$ cat src/rtl/wb_pkg.sv
// Shared widths and lane-field offsets for the multi-lane writeback stage.
// A lane is packed {valid, rf_we, rf_waddr, rf_wdata, pc, inst}, with inst in the LSBs.
package wb_pkg;

    localparam int RF_ADDR_W = 5;

    function automatic int lane_bits(input int xlen, input int pc_w, input int inst_w);
        return 2 + RF_ADDR_W + xlen + pc_w + inst_w;
    endfunction

    function automatic int off_pc(input int inst_w);
        return inst_w;
    endfunction

    function automatic int off_wdata(input int inst_w, input int pc_w);
        return inst_w + pc_w;
    endfunction

    function automatic int off_waddr(input int inst_w, input int pc_w, input int xlen);
        return inst_w + pc_w + xlen;
    endfunction

    function automatic int off_we(input int inst_w, input int pc_w, input int xlen);
        return inst_w + pc_w + xlen + RF_ADDR_W;
    endfunction

    function automatic int off_valid(input int inst_w, input int pc_w, input int xlen);
        return inst_w + pc_w + xlen + RF_ADDR_W + 1;
    endfunction

    // Register-file / forwarding lane is {we, waddr, wdata}.
    function automatic int wb2rf_lane_w(input int xlen);
        return 1 + RF_ADDR_W + xlen;
    endfunction

    function automatic int trace_entry_w(input int lanes, input int pc_w, input int inst_w);
        return lanes * (1 + pc_w + inst_w);
    endfunction

endpackage

$ cat src/rtl/wb_trace_fifo.sv
// Synchronous FIFO with a show-ahead head register; rdata reads 0 while empty.
// Pushes while full and pops while empty are ignored.
module wb_trace_fifo #(
    parameter int DEPTH = 8,
    parameter int WIDTH = 8,
    localparam int AW = $clog2(DEPTH)
) (
    input  logic             clk,
    input  logic             rst,
    input  logic             push,
    input  logic             pop,
    input  logic [WIDTH-1:0] wdata,
    output logic [WIDTH-1:0] rdata,
    output logic             full,
    output logic             empty,
    output logic [AW:0]      count
);

    logic [WIDTH-1:0] mem [DEPTH];
    logic [AW-1:0]    wr_ptr_reg;
    logic [AW-1:0]    rd_ptr_reg;
    logic [AW-1:0]    rd_ptr_next;
    logic [AW:0]      count_reg;
    logic [WIDTH-1:0] head_reg;
    logic             push_acc;
    logic             pop_acc;

    assign full        = (count_reg == (AW+1)'(DEPTH));
    assign empty       = (count_reg == '0);
    assign count       = count_reg;
    assign push_acc    = push & ~full;
    assign pop_acc     = pop & ~empty;
    assign rd_ptr_next = pop_acc ? rd_ptr_reg + 1'b1 : rd_ptr_reg;
    assign rdata       = empty ? '0 : head_reg;

    always_ff @(posedge clk) begin
        if (push_acc) begin
            mem[wr_ptr_reg] <= wdata;
        end
    end

    // Head is prefetched one edge ahead; bypass covers a write into the slot about to become head.
    always_ff @(posedge clk) begin
        if (rst) begin
            head_reg <= '0;
        end else if (push_acc && (wr_ptr_reg == rd_ptr_next)) begin
            head_reg <= wdata;
        end else begin
            head_reg <= mem[rd_ptr_next];
        end
    end

    always_ff @(posedge clk) begin
        if (rst) begin
            wr_ptr_reg <= '0;
            rd_ptr_reg <= '0;
            count_reg  <= '0;
        end else begin
            if (push_acc) begin
                wr_ptr_reg <= wr_ptr_reg + 1'b1;
            end
            rd_ptr_reg <= rd_ptr_next;
            case ({push_acc, pop_acc})
                2'b10:   count_reg <= count_reg + 1'b1;
                2'b01:   count_reg <= count_reg - 1'b1;
                default: count_reg <= count_reg;
            endcase
        end
    end

endmodule

$ cat src/rtl/wb_stage_multi.sv
// LANES-wide writeback stage: bundle register, x0/same-rd write masking, retire counter, debug fan-out.
// Optional trace FIFO of retired bundles is built when WB_TRACE_FIFO_EN is defined.
module wb_stage_multi
    import wb_pkg::*;
#(
    parameter int LANES       = 2,
    parameter int XLEN        = 64,
    parameter int PC_W        = 64,
    parameter int INST_W      = 32,
    parameter int TRACE_DEPTH = 8
) (
    input  logic                                   clk,
    input  logic                                   rst,
    input  logic [5:0]                             stall,
    input  logic [LANES*(2+RF_ADDR_W+XLEN+PC_W+INST_W)-1:0] mem2wb_bus,
    output logic [LANES*(1+RF_ADDR_W+XLEN)-1:0]    wb2rf_bus,
    output logic [LANES*(1+RF_ADDR_W+XLEN)-1:0]    wb2ex_fwd,
    output logic [63:0]                            retire_cnt,
    output logic                                   stall_req,
    output logic                                   trace_valid,
    input  logic                                   trace_ready,
    output logic [LANES*(1+PC_W+INST_W)-1:0]       trace_data,
    output logic                                   trace_ovf,
    output logic [LANES*PC_W-1:0]                  debug_wb_pc,
    output logic [LANES*8-1:0]                     debug_wb_rf_we,
    output logic [LANES*RF_ADDR_W-1:0]             debug_wb_rf_wnum,
    output logic [LANES*XLEN-1:0]                  debug_wb_rf_wdata
);

    localparam int LB        = lane_bits(XLEN, PC_W, INST_W);
    localparam int RFW       = wb2rf_lane_w(XLEN);
    localparam int OFF_PC    = off_pc(INST_W);
    localparam int OFF_WDATA = off_wdata(INST_W, PC_W);
    localparam int OFF_WADDR = off_waddr(INST_W, PC_W, XLEN);
    localparam int OFF_WE    = off_we(INST_W, PC_W, XLEN);
    localparam int OFF_VALID = off_valid(INST_W, PC_W, XLEN);

    logic [LANES*LB-1:0]              bundle_reg;
    logic [63:0]                      retire_cnt_reg;
    logic                             load_en;
    logic                             bubble_en;
    logic [LANES-1:0]                 in_valid;
    logic [2:0]                       in_valid_cnt;
    logic [LANES-1:0]                 lane_valid;
    logic [LANES-1:0]                 cand_we;
    logic [LANES-1:0]                 eff_we;
    logic [LANES-1:0][RF_ADDR_W-1:0]  lane_waddr;
    logic [LANES-1:0][XLEN-1:0]       lane_wdata;
    logic [LANES-1:0][PC_W-1:0]       lane_pc;
    logic [LANES*INST_W-1:0]          unused_inst;
    logic                             unused_stall;

    assign load_en      = ~stall[4];
    assign bubble_en    = stall[4] & ~stall[5];
    assign unused_stall = ^stall[3:0];

    always_ff @(posedge clk) begin
        if (rst) begin
            bundle_reg <= '0;
        end else if (bubble_en) begin
            bundle_reg <= '0;
        end else if (load_en) begin
            bundle_reg <= mem2wb_bus;
        end
    end

    always_comb begin
        in_valid_cnt = '0;
        for (int i = 0; i < LANES; i++) begin
            in_valid_cnt = in_valid_cnt + {2'b00, in_valid[i]};
        end
    end

    always_ff @(posedge clk) begin
        if (rst) begin
            retire_cnt_reg <= '0;
        end else if (load_en) begin
            retire_cnt_reg <= retire_cnt_reg + {61'd0, in_valid_cnt};
        end
    end

    assign retire_cnt = retire_cnt_reg;

    for (genvar gi = 0; gi < LANES; gi++) begin : g_lane
        assign in_valid[gi]   = mem2wb_bus[gi*LB + OFF_VALID];
        assign lane_valid[gi] = bundle_reg[gi*LB + OFF_VALID];
        assign lane_waddr[gi] = bundle_reg[gi*LB + OFF_WADDR +: RF_ADDR_W];
        assign lane_wdata[gi] = bundle_reg[gi*LB + OFF_WDATA +: XLEN];
        assign lane_pc[gi]    = bundle_reg[gi*LB + OFF_PC +: PC_W];
        assign unused_inst[gi*INST_W +: INST_W] = bundle_reg[gi*LB +: INST_W];
        assign cand_we[gi]    = lane_valid[gi] & bundle_reg[gi*LB + OFF_WE] & (lane_waddr[gi] != '0);

        assign wb2rf_bus[gi*RFW +: RFW] = eff_we[gi] ? {1'b1, lane_waddr[gi], lane_wdata[gi]} : '0;
        assign debug_wb_pc[gi*PC_W +: PC_W]                = lane_valid[gi] ? lane_pc[gi] : '0;
        assign debug_wb_rf_we[gi*8 +: 8]                   = {8{eff_we[gi]}};
        assign debug_wb_rf_wnum[gi*RF_ADDR_W +: RF_ADDR_W] = eff_we[gi] ? lane_waddr[gi] : '0;
        assign debug_wb_rf_wdata[gi*XLEN +: XLEN]          = eff_we[gi] ? lane_wdata[gi] : '0;
    end

    // Younger (higher) lane wins when two lanes target the same register.
    always_comb begin
        eff_we = '0;
        for (int i = 0; i < LANES; i++) begin
            eff_we[i] = cand_we[i];
            for (int j = i + 1; j < LANES; j++) begin
                if (cand_we[j] && (lane_waddr[j] == lane_waddr[i])) begin
                    eff_we[i] = 1'b0;
                end
            end
        end
    end

    assign wb2ex_fwd = wb2rf_bus;

`ifdef WB_TRACE_FIFO_EN
    localparam int TLW = 1 + PC_W + INST_W;
    localparam int TW  = trace_entry_w(LANES, PC_W, INST_W);
    localparam int CW  = $clog2(TRACE_DEPTH) + 1;

    logic [TW-1:0] trace_entry;
    logic          trace_push;
    logic          trace_pop;
    logic          fifo_full;
    logic          fifo_empty;
    logic [CW-1:0] unused_fifo_count;
    logic          trace_ovf_reg;

    for (genvar gi = 0; gi < LANES; gi++) begin : g_trace_lane
        assign trace_entry[gi*TLW +: TLW] = in_valid[gi]
            ? {1'b1, mem2wb_bus[gi*LB + OFF_PC +: PC_W], mem2wb_bus[gi*LB +: INST_W]}
            : '0;
    end

    assign trace_push  = load_en & (|in_valid);
    assign trace_valid = ~fifo_empty;
    assign trace_pop   = trace_valid & trace_ready;

    wb_trace_fifo #(
        .DEPTH (TRACE_DEPTH),
        .WIDTH (TW)
    ) u_trace_fifo (
        .clk   (clk),
        .rst   (rst),
        .push  (trace_push),
        .pop   (trace_pop),
        .wdata (trace_entry),
        .rdata (trace_data),
        .full  (fifo_full),
        .empty (fifo_empty),
        .count (unused_fifo_count)
    );

    always_ff @(posedge clk) begin
        if (rst) begin
            trace_ovf_reg <= 1'b0;
        end else if (trace_push && fifo_full) begin
            trace_ovf_reg <= 1'b1;
        end
    end

    assign trace_ovf = trace_ovf_reg;
    assign stall_req = fifo_full;
`else
    logic unused_trace_ready;

    assign unused_trace_ready = trace_ready;
    assign trace_valid        = 1'b0;
    assign trace_data         = '0;
    assign trace_ovf          = 1'b0;
    assign stall_req          = 1'b0;
`endif

endmodule
$ cat config.mk
export PLATFORM = asap7
export DESIGN_NAME = wb_stage_multi
export DESIGN_NICKNAME = d
export VERILOG_FILES = /design/src/rtl/wb_pkg.sv /design/src/rtl/wb_trace_fifo.sv /design/src/rtl/wb_stage_multi.sv
export SDC_FILE = /design/constraint.sdc
export NUM_CORES = 1
export LEC_CHECK = 0
export BUFFER_PORTS_ARGS = -buffer_cell BUFx2_ASAP7_75t_R
export CORE_AREA = 2.5 2.5 36.9 37.1
export CORNER = BC
export CTS_CLUSTER_SIZE = 24
export DETAILED_ROUTE_END_ITERATION = 10
export DIE_AREA = 0 0 39.4 39.6
export PLACE_DENSITY = 0.56
export SYNTH_ARGS = -nofsm -noshare
export SYNTH_HDL_FRONTEND = slang
export SYNTH_HIERARCHICAL = 1
export SYNTH_MINIMUM_KEEP_SIZE = 0
export SYNTH_SLANG_ARGS = --single-unit
export TNS_END_PERCENT = 100
$ cat constraint.sdc
# times in ps, capacitances in fF
create_clock -name clk -period 330 [get_ports clk]
set_input_delay 33 -clock clk [delete_from_list [all_inputs] [get_ports clk]]
set_output_delay 33 -clock clk [all_outputs]
set_load 2 [all_outputs]
==> results.md, run 1 <==
- Hold-critical path depth: 4
- ANT cells: 0
- DP HPWL: 10.2 mm
- Final net count: 3,774
- Hold WC Path Type: in2reg
- Comb pwr share: 18.7%
- Vias per cell: 6.56
- Critical Path RT: 297 ps
- Area delta synth->final: 49.5%
- Worst reg2reg path depth: 9
- Routed WL: 12.7 mm
- Maximum vdd drop: 4690 uV
- Drt wl/cell: 3.38 um
- Inst Count DP: 2,907
- Share of cells above drive strength 1: 63.9%
- Worst slew pin tran: 291 ps
- Pleak: 245 nW
- Count leader, synth: BUFx2
- Setup WS post-layout: -5.39 ps
- Worst-Skew Late Latency: 74 ps
- FF-to-FF End: retire_cnt[42]
- CP Class: reg2out
- Post-synthesis cell type count: 28
- Crit share post-route: 102%
- GRT Util Overall: 9.06%
- Seq/Total Area, Yosys: 38.8%
- First DRT Iteration DRCs: 586
- Violated checks: setup timing
- Syn_area_per_cell: 0.120 um^2
- DRC viols: 0
- Clk network pwr share: 36.0%
- Internal Power: 2.75 mW
- Vias in the first global route: 21,142
- Buffers on Ports: 899
- Slew Limit Fails: 0
- CTS clk-pin slew, worst paths: 19 ps
- Final ANT Viol Nets: 0
- RSZ-0062 raised after global routing: yes
- Max-Cap Viols: 0
- Setup Skew: 6.55 ps
- CTS root buf: BUFx8
- Overflow after GRT: 0
- CP Capture Type: output port
- Total CTS buffers: 20
- Worst hold slack: 3.56 ps
- FP Rows: 127
- CTS tree: done
- Ys Warns: 32
- Worst r2r src: retire_cnt[0]
- Net load switching power: 0.984 mW
- Via count: 24,682
- Relative slew slack: 9.13%
- Routability Congestion: 0.593
- Switching Share: 26.4%
- Largest net degree at the start of global routing: 123
- Top cells by area, synth: DFFHQNx1 (39%), BUFx2 (18%), OA211x2 (13%)
- Final Critical Period: 335 ps
- Flop pwr share: 45.4%
- Crit path to: wb2ex_fwd[9]
- Top achievable clock speed: 2980 MHz
- Largest register FFs: 270
- Mapped Area: 251 um^2
- Cells after Synth: 2,084
- Top_reg_cell synth: DFFHQNx1
- Total die area: 1560 um^2
- Setup Viol. Count Final: 46
- Post-synth top area share: 38.8%
- Initial core utilization: 21.3%
- P per Cell Area: 9950 nW/um^2
- Outcome: complete, but fails checks
- Post-place setup slack: 35.3 ps
- Register bit total from synthesis: 334
- Fill cells: 5,433
- Sink Count: 334
- Post-route insts no fill: 3,762
- Crit start category: register
- Core outline area: 1180 um^2
- First-pass GRT wire length: 16.5 mm
- Wire length on M2: 4.27 mm
- Synth async-reset ratio: 0%
- Cell taking the most area after synthesis: DFFHQNx1
- Placed cell area: 293 um^2
- Reg-to-reg slack, setup: 46 ps
- Die H: 39.6 um
- I/O pins: 1,166
- Die Wd: 39.4 um
- 1st-pass router iterations: 4
- Register area: 97.5 um^2
- Power, Total: 3.73 mW
- Commonest cells post-synth: BUFx2 (621), DFFHQNx1 (334), NAND2x1 (287)
- Worst-path fanout max: 5
- Post-route cell area: 375 um^2
- Footprint of the multi-input gates: 110 um^2
- M4 WL: 2.04 mm
- Clock buffer depth: 3
- WP data arrival: 302 ps
- Critical path launch point: bundle_reg[164]
- Hold Vio Cnt, Final: 0
- Total length of routed M3 wires: 5.40 mm
- Htree depth: 1
[worst max-delay path: stages, from the launching register on]
cell	delay (ps)
DFFHQNx2	53
XNOR2x2	29
AND3x1	11
AND4x1	11
OR4x2	41
BUFx6f	20
BUFx12f	16
NOR2x2	17
BUFx6f	17
[worst min-delay path by stage]
stage | from | end | slack [ps]
final | stall[4] | retire_cnt[1] | 4
after global routing | mem2wb_bus[103] | bundle_reg[103] | -0.6
after CTS | mem2wb_bus[208] | bundle_reg[208] | -29
after detailed placement | retire_cnt[56] | retire_cnt[56] | 40
after global placement | retire_cnt[56] | retire_cnt[56] | 39
after floorplan | retire_cnt[56] | retire_cnt[56] | 38
[cell type report]
type / instances / area share [%]
Timing Repair Buffer: 1751 / 36.8
Multi-Input combinational cell: 1057 / 29.2
Sequential cell: 334 / 26.0
Tap cell: 318 / 2.47
Clock buffer: 33 / 2.30
Tie cell: 197 / 2.30
Inverter: 69 / 0.816
Clock inverter: 3 / 0.155
[timing repair]
item	CTS	global route
gates resized for setup	242	122
pin swaps	1	3
hold buffers	594	200
cloned	5	1
setup buffers	13	6
setup endpoints to repair	323	329
endpoints found under the hold margin	283	84
[power by group through the flow]
stage                     clock (mW)  combinational [mW]  sequential [mW]
after global routing            1.40               0.725             1.70
after global placement             0               0.439             1.73
after floorplan                    0               0.374             1.73
after detailed placement           0               0.441             1.74
final                           1.34               0.697             1.69
after CTS                       1.36               0.621             1.69
[kinds of logic after synthesis]
kind of cell             count (synthesis)  synth area share [%]
AND/OR/NAND/NOR                        712                  25.5
XOR/XNOR                                 8                 0.511
other                                    1                0.0174
AO/OA/AOI/OAI                          336                  15.8
buffers and inverters                  692                  19.3
adder cells (fa/ha/maj)                  1                0.0814
flip-flops                             334                  38.8
[per-stage QoR]
step	TNS, ps	utilization [%]
6_report	-91.9	31.9
3_3_place_gp	0	24.8
5_1_grt	-2535	31.9
3_5_place_dp	0	24.8
2_1_floorplan	0	-
4_1_cts	-2980	30.2
[placed cells by master, fill, tap and decap left out, drive strengths merged, types with 7 or more instances in the layout]
cell    count
OA211     284
NOR3        7
AND3       27
OR3        34
OAI21      24
XNOR2       8
AOI211      7
INV        71
OR2        21
BUF      1784
TIELO     197
OR5        14
NOR2      273
NAND2     287
DFFHQN    334
OR4        40
AOI21      11
[layer usage]
| metal | GRT usage [%] | vias up | share of wire [%] |
|---|---|---|---|
| M5 | 3.74 | 2 | 8.0 |
| M1 | - | 8892 | - |
| M4 | 6.84 | 568 | 16 |
| M3 | 16.7 | 2187 | 42 |
| M2 | 17.4 | 13033 | 34 |
| M7 | 0 | - | 0 |
| M6 | 0 | 0 | 0 |
Note: power is estimated with default switching activity, not from simulation.
==> run 2: changes to the inputs <==
--- a/config.mk
+++ b/config.mk
@@ -8,6 +8,7 @@
 export BUFFER_PORTS_ARGS = -buffer_cell BUFx2_ASAP7_75t_R
 export CORE_AREA = 2.5 2.5 36.9 37.1
 export CORNER = BC
+export CTS_BUF_LIST = BUFx16f_ASAP7_75t_R
 export CTS_CLUSTER_SIZE = 24
 export DETAILED_ROUTE_END_ITERATION = 10
 export DIE_AREA = 0 0 39.4 39.6
==> results.md, run 2 (same netlist as run 1, synthesis figures left out) <==
- Outcome: complete, but fails checks (unchanged)
- Violated checks: setup timing (unchanged)
- Sink Count: 334 (unchanged)
- FP Rows: 127 (unchanged)
- CP max stage delay: 56 ps (was 53 ps)
- First-pass GRT wire length: 16.5 mm (about the same)
- Setup Skew: 5.24 ps (was 6.55 ps)
- Total CTS buffers: 20 (unchanged)
- GRT Util Overall: 9.05% (was 9.06%)
- Hold Vio Cnt, Final: 0 (unchanged)
- Slew Limit Fails: 0 (unchanged)
- Worst slew pin tran: 261 ps (was 291 ps)
- Top achievable clock speed: 3010 MHz (was 2980 MHz)
- ANT cells: 0 (unchanged)
- Hold WC Path Type: in2reg (unchanged)
- Worst hold slack: 4.00 ps (was 3.56 ps)
- Share of cells above drive strength 1: 62.7% (was 63.9%)
- Routed WL: 12.6 mm (was 12.7 mm)
- Total die area: 1560 um^2 (unchanged)
- Post-place setup slack: 35.3 ps (unchanged)
- CP max-delay cell: DFFHQNx1 (was DFFHQNx2)
- Most frequent CP cell: BUFx6f (unchanged)
- Relative slew slack: 18.5% (was 9.13%)
- Final ANT Viol Nets: 0 (unchanged)
- Vias in the first global route: 21,138 (was 21,142)
- Clock buffer depth: 3 (unchanged)
- Vias per cell: 6.63 (was 6.56)
- Drt wl/cell: 3.46 um (was 3.38 um)
- Wire length on M2: 4.18 mm (was 4.27 mm)
- CTS tree: done (unchanged)
- Placed cell area: 293 um^2 (unchanged)
- Commonest non-fill, non-tap cell in the layout: BUFx2 (unchanged)
- Die Wd: 39.4 um (unchanged)
- Worst-path fanout max: 5 (unchanged)
- Most frequent cells in the layout: BUFx2 (1,423), DFFHQNx1 (332), NAND2x1 (287) (was BUFx2 (1,556), DFFHQNx1 (330), NAND2x1 (287))
- Setup WS post-layout: -1.75 ps (was -5.39 ps)
- WP data arrival: 299 ps (was 302 ps)
- Setup Viol. Count Final: 6 (was 46)
- Routability Congestion: 0.593 (unchanged)
- CP Capture Type: output port (unchanged)
- Crit start category: register (unchanged)
- Final Critical Period: 332 ps (was 335 ps)
- Htree depth: 1 (unchanged)
- Largest net degree at the start of global routing: 123 (unchanged)
- Fill cells: 5,465 (was 5,433)
- CTS root buf: BUFx16f (was BUFx8)
- Setup_tns: -6.83 ps (was -91.9 ps)
- Via count: 24,201 (was 24,682)
- CP Class: reg2out (unchanged)
- Area delta synth->final: 46.2% (was 49.5%)
- CTS clk-pin slew, worst paths: 19 ps (about the same)
- Largest register FFs: 270 (unchanged)
- Overflow after GRT: 0 (unchanged)
- Core outline area: 1180 um^2 (unchanged)
- Critical Path RT: 297 ps (about the same)
- Post-route cell area: 367 um^2 (was 375 um^2)
- Crit share post-route: 101% (was 102%)
- I/O pins: 1,166 (unchanged)
- Worst-Skew Late Latency: 64 ps (was 74 ps)
- Max-Cap Viols: 0 (unchanged)
- DRC viols: 0 (unchanged)
- Buffers on Ports: 899 (unchanged)
- Inst Count DP: 2,907 (unchanged)
- Initial core utilization: 21.3% (unchanged)
- Final net count: 3,661 (was 3,774)
- Post-route insts no fill: 3,649 (was 3,762)
- Maximum vdd drop: 4530 uV (was 4690 uV)
- Total length of routed M3 wires: 5.32 mm (was 5.40 mm)
- M4 WL: 2.09 mm (was 2.04 mm)
- First DRT Iteration DRCs: 570 (was 586)
- CP cell instances: XNOR2x2, AND3x1, AND4x1, OR4x2, BUFx6f, BUFx12f, NOR2x2, BUFx6f (unchanged)
- 1st-pass router iterations: 4 (unchanged)
- Pleak: 239 nW (was 245 nW)
- P per Cell Area: 9870 nW/um^2 (was 9950 nW/um^2)
- DP HPWL: 10.2 mm (unchanged)
- Die H: 39.6 um (unchanged)
- RSZ-0062 raised after global routing: yes (unchanged)
[run 2: path summary, 6_finish.rpt]
| kind | startpoint | to | slack (ps) | depth (start not counted) |
|---|---|---|---|---|
| worst min register to register | retire_cnt[56] | retire_cnt[56] | 40 | 1 |
| worst min-delay path | mem2wb_bus[92] | bundle_reg[92] | 4 | 3 |
| worst max-delay path | bundle_reg[164] | wb2ex_fwd[9] | -2 | 8 |
| worst max register to register | retire_cnt[0] | retire_cnt[42] | 48 | 9 |
[run 2: what timing repair did]
item                                    in CTS  in global routing
pin swaps                                    1                  2
gates resized for setup                    237                150
cloned                                       5                  0
setup buffers                               13                  1
hold buffers                               593                 94
endpoints found under the hold margin      281                 62
endpoints found under the setup margin     309                247
[run 2: cell type report]
class	instances	area, um^2	area share [%]
Clock buffer	23	7.38	2.01
Clock inverter	13	1.11	0.302
Inverter	69	3.03	0.827
Multi-Input combinational cell	1057	110	30.0
Sequential cell	334	97.4	26.6
Tap cell	318	9.27	2.53
Tie cell	197	8.62	2.35
Timing Repair Buffer	1638	130	35.4
[run 2: stage by stage]
step	power, mW	util, %
after floorplan	2.10	-
after global placement	2.17	24.8
after detailed placement	2.18	24.8
after CTS	3.59	30.1
after global routing	3.71	31.1
final	3.62	31.1
[run 2: report_power, final]
part	internal, mW	leakage (nW)	switching [mW]
Combinational	0.369	176	0.295
Sequential	1.61	54.3	0.0816
Clock	0.654	8.13	0.606
Total	2.64	239	0.983
[run 2: metal layers]
| layer | vias up | GRT usage [%] | share of wire (%) |
|---|---|---|---|
| M1 | 8666 | - | - |
| M2 | 12736 | 17.5 | 33 |
| M3 | 2209 | 16.7 | 42 |
| M4 | 588 | 6.75 | 17 |
| M5 | 2 | 3.83 | 8.1 |
| M6 | 0 | 0 | 0 |
| M7 | - | 0 | 0 |
[run 2: worst max-delay path, delay by kind of cell (launching register included)]
kind	cells	cell delay, ps
simple gates	4	79
flops	1	56
xor+xnor	1	31
buf+inv	3	53
==> run 3: changes to the inputs <==
--- a/config.mk
+++ b/config.mk
@@ -12,7 +12,7 @@
 export CTS_CLUSTER_SIZE = 24
 export DETAILED_ROUTE_END_ITERATION = 10
 export DIE_AREA = 0 0 39.4 39.6
-export PLACE_DENSITY = 0.56
+export GPL_TIMING_DRIVEN = 0
 export SYNTH_ARGS = -nofsm -noshare
 export SYNTH_HDL_FRONTEND = slang
 export SYNTH_HIERARCHICAL = 1
==> results.md, run 3 (same netlist as run 1, synthesis figures left out) <==
- Bufs and invs on worst path: 5 (was 3)
- Top delay family on crit path: simple AND/OR/NAND/NOR gates (unchanged)
- First-pass GRT wire length: 18.7 mm (was 16.5 mm)
- Register area: 97.4 um^2 (about the same)
- ANT cells: 0 (unchanged)
- Die Wd: 39.4 um (unchanged)
- Relative slew slack: 72.8% (was 18.5%)
- Total CTS buffers: 20 (unchanged)
- Core outline area: 1180 um^2 (unchanged)
- Outcome: complete, but fails checks (unchanged)
- Total length of routed M3 wires: 6.17 mm (was 5.32 mm)
- Most frequent cells in the layout: BUFx2 (2,018), DFFHQNx1 (333), NAND2x1 (287) (was BUFx2 (1,423), DFFHQNx1 (332), NAND2x1 (287))
- Wire length on M2: 4.48 mm (was 4.18 mm)
- Worst slew pin tran: 86.9 ps (was 261 ps)
- Violated checks: setup timing (unchanged)
- Initial core utilization: 21.3% (unchanged)
- Htree depth: 1 (unchanged)
- Overflow after GRT: 0 (unchanged)
- Max-Cap Viols: 0 (unchanged)
- I/O pins: 1,166 (unchanged)
- Setup_tns: -66.6 ps (was -6.83 ps)
- Critical Path RT: 297 ps (about the same)
- Hold Vio Cnt, Final: 0 (unchanged)
- Hold Crit Start: mem2wb_bus[166] (was mem2wb_bus[92])
- Setup Viol. Count Final: 39 (was 6)
- Post-place setup slack: -22.8 ps (was 35.3 ps)
- Worst hold slack: 5.20 ps (was 4.00 ps)
- WP data arrival: 302 ps (was 299 ps)
- Critical path launch point: bundle_reg[328] (was bundle_reg[164])
- CTS root buf: BUFx16f (unchanged)
- GRT Util Overall: 10.3% (was 9.05%)
- Worst-path fanout max: 10 (was 5)
- Pleak: 275 nW (was 239 nW)
- 1st-pass router iterations: 6 (was 4)
- RSZ-0062 raised after global routing: yes (unchanged)
- P per Cell Area: 9080 nW/um^2 (was 9870 nW/um^2)
- Clock buffer depth: 3 (unchanged)
- Final Critical Period: 335 ps (was 332 ps)
- First DRT Iteration DRCs: 507 (was 570)
- Largest net degree at the start of global routing: 24 (was 123)
- Routability Congestion: 0.598 (was 0.593)
- Largest register FFs: 270 (unchanged)
- M4 WL: 2.48 mm (was 2.09 mm)
- Footprint of the multi-input gates: 109 um^2 (was 110 um^2)
- Final ANT Viol Nets: 0 (unchanged)
- Highest routed layer: M6
- DRC viols: 0 (unchanged)
- Drt wl/cell: 3.37 um (was 3.46 um)
- FP Rows: 127 (unchanged)
- CTS clk-pin slew, worst paths: 14 ps (was 19 ps)
- CTS tree: done (unchanged)
- Routed WL: 14.2 mm (was 12.6 mm)
- Commonest non-fill, non-tap cell in the layout: BUFx2 (unchanged)
- Maximum vdd drop: 5030 uV (was 4530 uV)
- Share of cells above drive strength 1: 67.7% (was 62.7%)
- CP Class: reg2out (unchanged)
- CP max stage delay: 51 ps (was 56 ps)
- Slew Limit Fails: 0 (unchanged)
- CP cell instances: AND4x1, AO21x2, INVx3, AND4x1, OR4x1, BUFx3, BUFx6f, NOR2x1, BUFx2, BUFx2 (was XNOR2x2, AND3x1, AND4x1, OR4x2, BUFx6f, BUFx12f, NOR2x2, BUFx6f)
- Via count: 27,362 (was 24,201)
- Buffers on Ports: 899 (unchanged)
- CP Capture Type: output port (unchanged)
- Setup Skew: 7.51 ps (was 5.24 ps)
- Crit share post-route: 102% (was 101%)
- CP max-delay cell: DFFHQNx2 (was DFFHQNx1)
- Worst r2r src: retire_cnt[0] (unchanged)
- Sink Count: 334 (unchanged)
- Crit start category: register (unchanged)
- Vias per cell: 6.50 (was 6.63)
- DP HPWL: 11.8 mm (was 10.2 mm)
- Final net count: 4,225 (was 3,661)
- Setup WS post-layout: -5.42 ps (was -1.75 ps)
- Vias in the first global route: 24,081 (was 21,138)
- Worst-Skew Late Latency: 66 ps (was 64 ps)
- Top achievable clock speed: 2980 MHz (was 3010 MHz)
- Die H: 39.6 um (unchanged)
- Total die area: 1560 um^2 (unchanged)
- Hold WC Path Type: in2reg (unchanged)
- Area delta synth->final: 61.9% (was 46.2%)
- Fill cells: 5,515 (was 5,465)
[run 3: per-stage QoR]
step / power [mW] / utilization, % / instance area (um^2) / cells
2_1_floorplan: 2.10 / - / 259 / 2280
3_3_place_gp: 2.26 / 28.4 / 334 / 3497
3_5_place_dp: 2.26 / 28.4 / 334 / 3497
4_1_cts: 3.67 / 34.0 / 401 / 4202
5_1_grt: 3.77 / 34.5 / 406 / 4211
6_report: 3.69 / 34.5 / 406 / 4211
[run 3: cell type report]
class	count	area share [%]
Clock buffer	23	1.82
Buffer	622	12.0
Timing Repair Buffer	1579	29.9
Clock inverter	11	0.244
Timing Repair inverter	1	0.0287
Inverter	69	0.775
Sequential cell	334	24.0
Tie cell	197	2.12
Multi-Input combinational cell	1057	26.9
Tap cell	318	2.28
[run 3: repair_timing]
action	in CTS	in global routing
hold buffers	659	0
endpoints found under the hold margin	280	0
pin swaps	2	0
resized for setup	304	123
gates cloned	4	3
endpoints found under the setup margin	400	254
setup buffers	9	6
[run 3: final timing paths]
path | endpoint | slack [ps] | depth (start not counted)
setup / recovery | wb2ex_fwd[26] | -5 | 10
hold / removal | bundle_reg[166] | 5 | 2
setup reg to reg | retire_cnt[59] | 38 | 9
hold reg to reg | retire_cnt[56] | 40 | 1
[run 3: metal layers]
| layer | up-vias | GRT usage [%] |
|---|---|---|
| M1 | 9792 | - |
| M2 | 14359 | 20.0 |
| M6 | 0 | 0 |
| M3 | 2590 | 19.6 |
| M4 | 615 | 7.08 |
| M7 | - | 0 |
| M5 | 6 | 4.02 |
[run 3: where the power goes]
group          internal, mW  total, mW  switching [mW]
clock                 0.651       1.26           0.607
combinational         0.409      0.738           0.329
sequential             1.61       1.69          0.0792
